## config.mk

```make
export PLATFORM = asap7
export DESIGN_NAME = sonar_ranger
export DESIGN_NICKNAME = d
export VERILOG_FILES = /design/src/rtl/sonar_ranger.sv
export SDC_FILE = /design/constraint.sdc
export NUM_CORES = 1
export LEC_CHECK = 0
export BUFFER_PORTS_ARGS = -buffer_cell BUFx2_ASAP7_75t_R
export CAP_MARGIN = 10
export CORE_UTILIZATION = 60
export CORNER = TC
export DETAILED_ROUTE_END_ITERATION = 6
export GPL_ROUTABILITY_DRIVEN = 1
export GPL_TIMING_DRIVEN = 1
export PLACE_DENSITY = 0.8
export SYNTH_ARGS = -nofsm -noshare
export SYNTH_HDL_FRONTEND = slang
export SYNTH_SLANG_ARGS = --single-unit
```

## constraint.sdc

```tcl
# times in ps, capacitances in fF
create_clock -name clk -period 450 [get_ports clk]
set_clock_uncertainty 15 [all_clocks]
set_input_delay 22.5 -clock clk [delete_from_list [all_inputs] [get_ports clk]]
set_output_delay 22.5 -clock clk [all_outputs]
set_load 1 [all_outputs]
```

## src/rtl/sonar_ranger.sv

```systemverilog
// Ultrasonic ranger: periodic HC-SR04 trigger, echo pulse timing and conversion of the
// echo width into a saturating 10-bit display position (MAX_POS must not exceed 1023).
module sonar_ranger #(
    parameter int unsigned TRIG_CYCLES     = 500,
    parameter int unsigned PERIOD_CYCLES   = 3000000,
    parameter int unsigned ECHO_TIMEOUT    = 1250000,
    parameter int unsigned CYCLES_PER_STEP = 1813,
    parameter int unsigned MAX_POS         = 639
) (
    input  logic       clk,
    input  logic       reset_n,
    input  logic       echo,
    output logic       trig,
    output logic [9:0] position,
    output logic       valid,
    output logic       no_echo
);

    localparam int unsigned PRE_W = (CYCLES_PER_STEP > 1) ? $clog2(CYCLES_PER_STEP) : 1;
    localparam int unsigned TMO_W = (ECHO_TIMEOUT > 1) ? $clog2(ECHO_TIMEOUT) : 1;
    localparam int unsigned PER_W = (PERIOD_CYCLES > 1) ? $clog2(PERIOD_CYCLES) : 1;

    localparam logic [PRE_W-1:0] PRE_LAST = PRE_W'(CYCLES_PER_STEP - 1);
    localparam logic [TMO_W-1:0] TMO_LAST = TMO_W'(ECHO_TIMEOUT - 1);
    localparam logic [PER_W-1:0] PER_LAST = PER_W'(PERIOD_CYCLES - 1);
    localparam logic [PER_W-1:0] TRIG_END = PER_W'(TRIG_CYCLES);
    localparam logic [9:0]       MAX_P    = 10'(MAX_POS);

    localparam logic [1:0] TRIG_S = 2'd0;
    localparam logic [1:0] WAIT_S = 2'd1;
    localparam logic [1:0] MEAS_S = 2'd2;
    localparam logic [1:0] IDLE_S = 2'd3;

    logic             echo_s1_q, echo_s2_q, echo_s3_q;
    logic [1:0]       state_q, state_d;
    logic [PER_W-1:0] period_cnt_q, period_cnt_d;
    logic [TMO_W-1:0] tmo_cnt_q, tmo_cnt_d;
    logic [PRE_W-1:0] pre_cnt_q, pre_cnt_d, pre_inc;
    logic [9:0]       acc_q, acc_d, acc_inc;
    logic             trig_q, trig_d;
    logic [9:0]       pos_q, pos_d;
    logic             valid_q, valid_d;
    logic             no_echo_q, no_echo_d;
    logic             echo_rise, echo_fall;

    // s1/s2 resynchronise the pin; s3 is only a delay tap for edge detection.
    assign echo_rise = echo_s2_q & ~echo_s3_q;
    assign echo_fall = ~echo_s2_q & echo_s3_q;

    // One prescaler tick; the accumulator advances on wrap and never passes MAX_POS.
    always_comb begin
        pre_inc = pre_cnt_q + 1'b1;
        acc_inc = acc_q;
        if (pre_cnt_q == PRE_LAST) begin
            pre_inc = '0;
            if (acc_q != MAX_P) begin
                acc_inc = acc_q + 10'd1;
            end
        end
    end

    always_comb begin
        state_d      = state_q;
        period_cnt_d = period_cnt_q;
        tmo_cnt_d    = tmo_cnt_q;
        pre_cnt_d    = pre_cnt_q;
        acc_d        = acc_q;
        pos_d        = pos_q;
        valid_d      = 1'b0;
        no_echo_d    = no_echo_q;

        // Saturating at the last count lets an overrunning measurement stretch the period.
        if (period_cnt_q != PER_LAST) begin
            period_cnt_d = period_cnt_q + 1'b1;
        end

        unique case (state_q)
            TRIG_S: begin
                if (period_cnt_q == TRIG_END) begin
                    state_d   = WAIT_S;
                    tmo_cnt_d = '0;
                end
            end
            WAIT_S: begin
                tmo_cnt_d = tmo_cnt_q + 1'b1;
                if (echo_rise) begin
                    state_d   = MEAS_S;
                    tmo_cnt_d = '0;
                    pre_cnt_d = '0;
                    acc_d     = '0;
                end else if (tmo_cnt_q == TMO_LAST) begin
                    state_d   = IDLE_S;
                    no_echo_d = 1'b1;
                end
            end
            MEAS_S: begin
                tmo_cnt_d = tmo_cnt_q + 1'b1;
                pre_cnt_d = pre_inc;
                acc_d     = acc_inc;
                if (echo_fall) begin
                    state_d   = IDLE_S;
                    pos_d     = acc_inc;
                    valid_d   = 1'b1;
                    no_echo_d = 1'b0;
                end else if (tmo_cnt_q == TMO_LAST) begin
                    // Echo stuck high: report the far edge.
                    state_d   = IDLE_S;
                    pos_d     = MAX_P;
                    valid_d   = 1'b1;
                    no_echo_d = 1'b0;
                end
            end
            IDLE_S: begin
                if (period_cnt_q == PER_LAST) begin
                    state_d      = TRIG_S;
                    period_cnt_d = '0;
                end
            end
        endcase

        trig_d = (state_q == TRIG_S) && (period_cnt_q != TRIG_END);
    end

    always_ff @(posedge clk or negedge reset_n) begin
        if (!reset_n) begin
            echo_s1_q    <= 1'b0;
            echo_s2_q    <= 1'b0;
            echo_s3_q    <= 1'b0;
            state_q      <= TRIG_S;
            period_cnt_q <= '0;
            tmo_cnt_q    <= '0;
            pre_cnt_q    <= '0;
            acc_q        <= '0;
            trig_q       <= 1'b0;
            pos_q        <= '0;
            valid_q      <= 1'b0;
            no_echo_q    <= 1'b0;
        end else begin
            echo_s1_q    <= echo;
            echo_s2_q    <= echo_s1_q;
            echo_s3_q    <= echo_s2_q;
            state_q      <= state_d;
            period_cnt_q <= period_cnt_d;
            tmo_cnt_q    <= tmo_cnt_d;
            pre_cnt_q    <= pre_cnt_d;
            acc_q        <= acc_d;
            trig_q       <= trig_d;
            pos_q        <= pos_d;
            valid_q      <= valid_d;
            no_echo_q    <= no_echo_d;
        end
    end

    assign trig     = trig_q;
    assign position = pos_q;
    assign valid    = valid_q;
    assign no_echo  = no_echo_q;

endmodule

```

==> results.md, run 1 <==
- Arrival time worst endpoint: about 440 ps
- Share of post-route cells with drive strength above 1: between 20% and 30%
- Startpoint Class: register
- DR pass1 iterations: 4
- Post-synth top area share: between 40% and 50%
- Outcome: completed
- Post-CTS sizing: 0
- Slew Viols, Final: 0
- CP Cell Sequence: OR5x1 > OR5x1 > OR3x1 > OR5x1 > XOR2x2 > AND2x4
- Top FF cell, synth: DFFASRHQNx1
- CTS Sinks: slightly above 80
- Synth cell types: 31
- CP max stage cell: DFFASRHQNx1
- Worst-Margin Slew: ~250 ps
- CP required: 487 ps
- Core ar.: approximately 110 um2
- Max-Cap Viols: 0
- Final HPWL from detailed placement: around 770 um
- Cell Area, Synth: about 66 um2
- Peak Freq: ~2.5 GHz
- Multi-input combinational cell area: between 30 and 40 um2
- Vias: between 4000 and 5000
- CTS tree: built
- Die area: roughly 160 um2
- Max Buffers Root-to-Sink: 2
- RSZ-0062 raised after global routing: false
- Fin. Hold Viols: 0
- Fillers: 563
- PD cells: ~3300 nW/um2
- Layout area overhead: 12.3%
- N_diodes: 0
- Net count, final: approximately 560
- Min Hold Slack: around 9.3 ps
- DRC violations left: 0
- CP dominant cell by count: OR5x1
- IO buf count: 15
- Post-synth top cells: DFFASRHQNx1, INVx1, AND2x2, NAND2x1, OR3x1
- Worst-Skew Late Latency: approximately 67 ps
- Slew HR: 21.3%
- CTS Root Cell: BUFx2
- Initial Utilization: between 60% and 70%
- Final Cycle Share: between 80% and 90%
- Synth top area cells: DFFASRHQNx1, XNOR2x2, AND2x2
- Total Routed Length: about 1.1 mm
- HP Class: input port to asynchronous set/reset pin
- Pleak: between 50 and 60 nW
- Placer Congestion: just over 0.5
- DIE WIDTH: 12.5 um
- Pin count of the biggest net entering global routing: 83
- Die Y: ~13 um
- Register area: around 31 um2
- Post-route minimum period: 405 ps
- Peak VDD IR: roughly 1900 uV
- Worst path max stage delay: roughly 80 ps
- Tot Pwr: roughly 0.00025 W
- Clk slew on worst S/H paths: between 40 and 50 ps
- Gr usage total: slightly below 9%
- Final Setup Violations: 0
- Cell with the most instances after synthesis: DFFASRHQNx1
- Std-Cell Rows: 38
- Cells after synthesis: approximately 450
- Initial DRC Count: a little over 90
- Crit end category: register
- Post-route setup TNS: 0 ps
- Routed WL per cell: approximately 1.7 um
- Synth area leader: DFFASRHQNx1
- GR Overflow Total: 0
- Boundary Pins: 16
- Syn. warnings: 1
- Worst Path Max Fanout: 7
- Seq/Total Area, Yosys: ~47%
- CTS HTree Levels: 3
- WS Path Type: register to register
- Cts bufs inserted: 9
- DR vias/cell: between 7 and 8
- Post-synth ARST share: between 90% and 100%
- Post-DRT Antenna Nets: 0
- Vias in the first global route: between 4000 and 5000
- Synthesized flop and latch total: between 80 and 90
- Mapped Avg Cell Area: approximately 0.15 um2
- First-pass GRT wire length: around 1.8 mm
## layout make-up
cell class / instances / share of cell area (%)
sequential: 82 / 41.7
inverter: 52 / 3.05
tie: 82 / 4.81
multi-input combinational: 299 / 42.8
clock inverter: 3 / 0.371
tap: 76 / 2.97
clock buffer: 13 / 1.54
timing repair buffer: 27 / 2.76
## repair_timing
item	in CTS	in global routing
hold buffers	6	0
setup buffers	0	0
endpoints found under the hold margin	3	0
## logic make-up after synthesis
family                    synth area share [%]
and+or+nand+nor                           25.0
AOI/OAI and AO/OA                         16.3
DFF                                       46.8
buffers and inverters                     5.07
xor gates and xnor gates                  6.76
other                                   0.0658
## metrics by stage
step / setup WS (ps) / cell area [um2] / cells / util, %
detailed placement: 51.5 / 72.7 / 612 / 67.7
global placement: 56.3 / 72.7 / 612 / 67.7
global route: 38.5 / 74.6 / 634 / 69.4
finish: 45.0 / 74.6 / 634 / 69.4
CTS: 45.4 / 74.6 / 634 / 69.4
floorplan: 65.2 / 70.0 / 530 / -
## critical path, delay by kind of cell (launching register included)
| kind | cells | cell delay (ps) |
|---|---|---|
| xor+xnor | 1 | 36 |
| flops | 1 | 80 |
| simple gates | 5 | 258 |
## report_power, final
group	switching, W	internal [W]
clock	0.0000742	0.0000427
combinational	0.00000955	0.00000117
sequential	0.000000220	0.000120
## final timing paths
kind | slack [ps] | from | depth (start not counted) | end
worst min-delay path | 9 | reset_n | 3 | pre_cnt_q[9]
worst min register to register | 31 | echo_s1_q | 1 | echo_s2_q
worst max-delay path | 45 | period_cnt_q[0] | 6 | period_cnt_q[21]
worst max register to register | 45 | period_cnt_q[0] | 6 | period_cnt_q[21]
min in group clk | 18 | echo | 6 | echo_s1_q
max in group asynchronous | 346 | reset_n | 3 | echo_s3_q
## registers in the layout (all words and copies together), names as in the netlist
name and cells:
acc_q 10, echo_s3_q 1, pre_cnt_q 11, tmo_cnt_q 21
state_q 2, echo_s1_q 1, echo_s2_q 1, no_echo 1
position 10, valid 1, trig 1, period_cnt_q 22
## cell usage in the layout, fill, tap and decap left out, types with 10 or more instances in the layout
cell         instances
AND2x2              30
AND3x1              22
AO21x1              21
AOI21x1             12
AOI22x1             10
BUFx2               32
DFFASRHQNx1         82
INVx1               52
NAND2x1             24
NOR2x1              19
OA21x2              16
OAI21x1             18
OR2x2               10
OR3x1               24
OR4x1               16
OR5x1               13
TIEHIx1             82
XNOR2x2             19
## per-layer routing
metal | vias to the layer above | GRT usage, % | routed length (um)
M7 | - | 0 | 0
M3 | 262 | 18.3 | 553
M2 | 2524 | 20.8 | 400
M6 | 0 | 0 | 0
M5 | 0 | 2.77 | 22
M4 | 21 | 1.74 | 95
M1 | 1693 | - | -
Note: power is estimated with default switching activity, not from simulation.
==> inputs of run 2 (changes only) <==
BUFFER_PORTS_ARGS = -buffer_cell BUFx4_ASAP7_75t_R   (was -buffer_cell BUFx2_ASAP7_75t_R)
TNS_END_PERCENT = 100   (was unset)
==> run 2 against run 1 <==
Net effect:
- critical endpoint unchanged
- largest power group unchanged
- clock-buffer cell count increased by 2
- setup slack got worse by 1.8 ps
- largest cell class unchanged
- critical path depth unchanged
==> results.md, run 2 (synthesized netlist as in run 1, its figures left out) <==
- Worst Path Max Fanout: 7 (unchanged)
- Largest registers: period_cnt_q: 22 flops, tmo_cnt_q: 21 flops, pre_cnt_q: 11 flops
- Initial Utilization: 61.8% (unchanged)
- Crit end category: register
- Pin count of the biggest net entering global routing: 54 (-35%)
- CP max stage cell: DFFASRHQNx1
- Setup WS post-layout: 43.3 ps (-1.77 ps)
- CTS tree: built
- Worst-Skew Late Latency: 67 ps (about the same)
- Layout area overhead: 13.1%
- N_diodes: 0 (unchanged)
- Max-Cap Viols: 0 (unchanged)
- Share of post-route cells with drive strength above 1: 24.0% (+0.14 points)
- Post-route minimum period: 407 ps (+1.77 ps)
- Peak Freq: 2.46 GHz (-0.43%)
- Pre-CTS WS: 53.0 ps (+1.42 ps)
- Post-DRT Antenna Nets: 0 (unchanged)
- Slew Viols, Final: 0 (unchanged)
- Net count, final: 557 (+0.18%)
- Pleak: 57.9 nW (+2.6%)
- Cts bufs inserted: 9 (unchanged)
- M4 Track Usage GR: 1.98% (+0.23 points)
- Boundary Pins: 16 (unchanged)
- Total Routed Length: 1.12 mm (+4.4%)
- DIE WIDTH: 12.5 um (unchanged)
- Post-route setup TNS: 0 ps (unchanged)
- Vias: 4460 (-0.89%)
- HP Class: input port to register
- Final Cycle Share: 90.4% (+0.39 points)
- Outcome: completed
- M2 Wirelength: 420 um (+5.0%)
- Clk slew on worst S/H paths: 36 ps (-4 ps)
- Fillers: 583 (+3.6%)
- Commonest cells after routing, fill and taps aside: DFFASRHQNx1, TIEHIx1, INVx1, AND2x2
- M3 wire len: 596 um (+7.8%)
- Global-route layer with the greatest usage: M2
- Worst-Margin Slew: 229 ps (-23.2 ps)
- CP Cell Sequence: OR5x1 > OR5x1 > OR3x1 > OR5x1 > XOR2x2 > AND2x4
- DR pass1 iterations: 4 (unchanged)
- Tot Pwr: 0.000249 W (+0.47%)
- RSZ-0062 raised after global routing: false
- Max Buffers Root-to-Sink: 2 (unchanged)
- Vias in the first global route: 4106 (+0.79%)
- CP dominant cell by count: OR5x1
- Slew HR: 28.5% (+7.3 points)
- Peak VDD IR: 1920 uV (+0.58%)
- Core ar.: 107 um2 (unchanged)
- Final HPWL from detailed placement: 795 um (+3.9%)
- Gr usage total: 9.33% (+0.47 points)
- PD cells: 3320 nW/um2 (-0.25%)
- CTS HTree Levels: 3 (unchanged)
- Initial DRC Count: 106 (+14%)
- Startpoint Class: register
- Grt M3 use: 19.7% (+1.4 points)
- IO buf count: 15 (unchanged)
- Placer Congestion: 0.536 (+4.2%)
- CTS Root Cell: BUFx2
- CTS Sinks: 82 (unchanged)
- Die area: 157 um2 (unchanged)
- Register bank with the most flops: period_cnt_q
- M2 usage: 22.0% (+1.2 points)
- Final Setup Violations: 0 (unchanged)
- M4 routed wirelength: 86 um (-9.5%)
- First-pass GRT wire length: 1.91 mm (+5.1%)
- CP required: 484 ps (-3 ps)
- Routed WL per cell: 1.76 um (+4.2%)
- DRC violations left: 0 (unchanged)
- Std-Cell Rows: 38 (unchanged)
- Fin. Hold Viols: 0 (unchanged)
- Max reg flops: 22 (unchanged)
- GR Overflow Total: 0 (unchanged)
- Worst path max stage delay: 80 ps (about the same)
- Arrival time worst endpoint: 440 ps (about the same)
- Die Y: 12.5 um (unchanged)
- WS Path Type: register to register
- DR vias/cell: 7.02 (-1.0%)
## run 2: cell types whose count changed in the layout (fill, tap and decap cells not counted), sizes merged
| cell | delta |
|---|---|
| BUF | +3 |
| INV | -2 |
## run 2: routing by layer
metal,vias to the layer above,part of all wire [%]
M1,1695,-
M2,2537,38
M3,209,53
M4,19,7.7
M5,0,1.3
M6,0,0
M7,-,0
## run 2: worst max-delay path, delay by kind of cell (launching register included)
kind             cells  cell delay [ps]
AND/OR/NAND/NOR      5              258
flip-flops           1               80
XOR/XNOR             1               36
## run 2: what timing repair did
item / in CTS / in global routing
resized for setup: 0 / 0
hold buffers: 9 / 0
hold endpoints to repair: 83 / 0
setup buffers: 0 / 0
endpoints found under the setup margin: 0 / 0
## run 2: worst paths after layout
check / startpoint / endpoint / slack, ps / cells after the start
worst max-delay path: period_cnt_q[0] / period_cnt_q[21] / 43 / 6
max in group asynchronous: reset_n / tmo_cnt_q[15] / 317 / 5
worst max register to register: period_cnt_q[0] / period_cnt_q[21] / 43 / 6
worst min-delay path: echo / echo_s1_q / 12 / 5
min in group asynchronous: reset_n / pre_cnt_q[5] / 26 / 5
worst min register to register: echo_s1_q / echo_s2_q / 26 / 1
## run 2: stage by stage
step	instance area (um2)	hold slack, ps	cells	util, %
5_1_grt	75.1	5.30	635	69.9
2_1_floorplan	70.0	-13.7	530	-
3_5_place_dp	73.0	20.1	610	68.0
3_3_place_gp	73.0	20.0	610	68.0
4_1_cts	75.1	8.87	635	69.9
6_report	75.1	12.1	635	69.9
## run 2: area by class of cell
type	count	area, um2	area share (%)
clock inverter	1	0.0729	0.0970
tie	82	3.59	4.77
inverter	52	2.27	3.03
timing repair buffer	28	2.60	3.45
clock buffer	15	1.36	1.80
sequential	82	31.1	41.4
multi-input combinational	299	31.9	42.5
tap	76	2.22	2.95
## run 2: power by group
part	switching, W	internal (W)
clock network	0.0000696	0.0000481
registers	0.000000216	0.000120
logic	0.00000965	0.00000151
==> inputs of run 3 (changes only) <==
CELL_PAD_IN_SITES_DETAIL_PLACEMENT = 2   (was unset)
CELL_PAD_IN_SITES_GLOBAL_PLACEMENT = 2   (was unset)
CORE_UTILIZATION = 44   (was 60)
PLACE_DENSITY = unset   (was 0.8)
PLACE_DENSITY_LB_ADDON = 0.1   (was unset)
==> run 3 against run 2 <==
Net effect:
- first-iteration DRC count shrank 13%
- power increased by 4.6%
- highest routed layer unchanged
- core utilization is 19 points lower
- setup slack better by 1.3 ps
- hold slack lost 12 ps
- critical endpoint unchanged
- clock power increased by 8%
- register-to-register slack hardly changed
- design area is 0.68% higher
- critical path depth unchanged
- via count is 0.29% higher
- critical path type unchanged
- sequential power about the same
==> results.md, run 3 (synthesized netlist as in run 1, its figures left out) <==
- Final HPWL from detailed placement: 960 um (+21%)
- CP max stage cell: DFFASRHQNx1
- Crit end category: register
- DIE WIDTH: 14.3 um (+14%)
- Routed WL per cell: 2.07 um (+17%)
- Slew HR: 44.0% (+16 points)
- IO buf count: 15 (unchanged)
- Fillers: 981 (+68%)
- RSZ-0062 raised after global routing: false
- CTS tree: built
- Worst-Margin Slew: 179 ps (-49.6 ps)
- Final Setup Violations: 0 (unchanged)
- GR Overflow Total: 0 (unchanged)
- Total Routed Length: 1.34 mm (+20%)
- Crit path from: period_cnt_q[0]
- Buf+Inv Stages, Crit Path: 0 (unchanged)
- Clk slew on worst S/H paths: 29 ps (-8 ps)
- N_diodes: 0 (unchanged)
- M3 wire len: 746 um (+25%)
- Placer Congestion: 0.521 (-2.8%)
- Register area: 31.1 um2 (unchanged)
- CP dominant cell by count: OR5x1
- Non-filler cells, final: 649 (+2.2%)
- Max reg flops: 22 (unchanged)
- Std-Cell Rows: 45 (+18%)
- Max layer used: M5
- Worst-Skew Late Latency: 66 ps (about the same)
- Fin. Hold Viols: 0 (unchanged)
- Vias in the first global route: 4491 (+9.4%)
- M4 routed wirelength: 51 um (-41%)
- CP Capture Point: period_cnt_q[21]
- Post-DRT Antenna Nets: 0 (unchanged)
- CP Cell Sequence: OR5x1 > OR5x1 > OR3x1 > OR5x1 > XOR2x2 > AND2x4
- Net count, final: 557 (unchanged)
- First-pass GRT wire length: 2.21 mm (+16%)
- CTS Root Cell: BUFx4
- Layout area overhead: 13.8%
- Multi-input combinational cell area: 31.9 um2 (unchanged)
- Commonest cells after routing, fill and taps aside: DFFASRHQNx1, TIEHIx1, INVx1, AND2x2
- Boundary Pins: 16 (unchanged)
- Max-Cap Viols: 0 (unchanged)
- Arrival time worst endpoint: 441 ps (about the same)
- Post-route minimum period: 405 ps (-1.30 ps)
- Peak VDD IR: 1170 uV (-39%)
- CP top delay family: simple AND/OR/NAND/NOR gates
- Pre-CTS WS: 48.5 ps (-4.50 ps)
- Die area: 204 um2 (+30%)
- Outcome: completed
- PD cells: 3440 nW/um2 (+3.9%)
- Die Y: 14.3 um (+14%)
- HP Class: input port to asynchronous set/reset pin
- Critical path depth in cells: 6 (unchanged)
- Core ar.: 149 um2 (+39%)
- DRC violations left: 0 (unchanged)
- Pleak: 58.2 nW (+0.38%)
- Final Cycle Share: 90.1% (-0.29 points)
- CTS HTree Levels: 3 (unchanged)
- Worst path max stage delay: 78 ps (-2 ps)
- DR vias/cell: 6.89 (-1.9%)
- Cts bufs inserted: 9 (unchanged)
- Register bank with the most flops: period_cnt_q
- Reg2reg start: period_cnt_q[0]
- Initial DRC Count: 92 (-13%)
- Initial Utilization: 44.6% (-17 points)
- M2 Wirelength: 520 um (+24%)
- Setup WS post-layout: 44.6 ps (+1.30 ps)
- Gr usage total: 8.24% (-1.1 points)
- Internal reg-to-reg setup slack: 45 ps (about the same)
- Share of post-route cells with drive strength above 1: 24.0% (unchanged)
- CTS Sinks: 82 (unchanged)
- CP required: 486 ps (+2 ps)
- Vias: 4473 (+0.29%)
- Pin count of the biggest net entering global routing: 47 (-13%)
- DR pass1 iterations: 3 (-1)
- Slew Viols, Final: 0 (unchanged)
- WS Path Type: register to register
- Max Buffers Root-to-Sink: 2 (unchanged)
- Reg-to-reg critical path endpoint: period_cnt_q[21]
- FF-to-FF path depth: 6 (unchanged)
- Worst Path Max Fanout: 7 (unchanged)
- Largest registers: period_cnt_q: 22 flops, tmo_cnt_q: 21 flops, pre_cnt_q: 11 flops
- Startpoint Class: register
- Post-route setup TNS: 0 ps (unchanged)
- Peak Freq: 2.47 GHz (+0.32%)
- Post-CTS sizing: 0 (unchanged)
- Placed insts: 625 (+2.5%)
-- run 3: stage by stage --
step	hold slack [ps]	cell area, um2	total power (W)	util [%]
after floorplan	-13.7	70.0	0.000130	-
after global placement	20.0	73.5	0.000135	49.3
after detailed placement	20.2	73.5	0.000135	49.3
after CTS	5.16	75.6	0.000264	50.8
after global routing	0.964	75.6	0.000271	50.8
final	0.306	75.6	0.000260	50.8
-- run 3: timing repair --
| action | in CTS | in global routing |
|---|---|---|
| hold buffers | 8 | 0 |
| endpoints found under the hold margin | 83 | 0 |
| setup buffers | 0 | 0 |
| setup endpoints to repair | 0 | 0 |
-- run 3: metal layers --
metal	track usage, %	vias to the layer above
M1	-	1695
M3	18.6	129
M2	17.3	2632
M5	2.37	0
M7	0	-
M4	1.41	17
M6	0	0
-- run 3: how the worst min path moves through the flow --
stage               startpoint            end  slack, ps  cells after the start
finish                 reset_n  tmo_cnt_q[12]        0.3                      4
global route           reset_n  tmo_cnt_q[12]          1                      4
CTS                    reset_n  tmo_cnt_q[12]          5                      4
detailed placement        echo      echo_s1_q         20                      1
global placement          echo      echo_s1_q         20                      1
floorplan              reset_n       acc_q[0]        -14                      0
-- run 3: where the power goes --
group	leakage (nW)	total (W)	switching, W	internal (W)
combinational	44.4	0.0000114	0.00000996	0.00000141
sequential	11.9	0.000121	0.000000247	0.000121
clock	1.87	0.000128	0.0000837	0.0000446
total	58.2	0.000260	0.0000939	0.000167
-- run 3: worst min-delay path: cells and delay by family --
| kind | cells | cell delay, ps |
|---|---|---|
| buf+inv | 4 | 93 |
-- run 3: final cells by class --
type,instances,area share [%]
multi-input cells,299,42.2
flip-flops and latches,82,41.1
tie cells,82,4.74
well taps,90,3.47
repair buffers,28,3.37
inverters,52,3.01
clock buffers,9,1.21
clock inverters,7,0.867
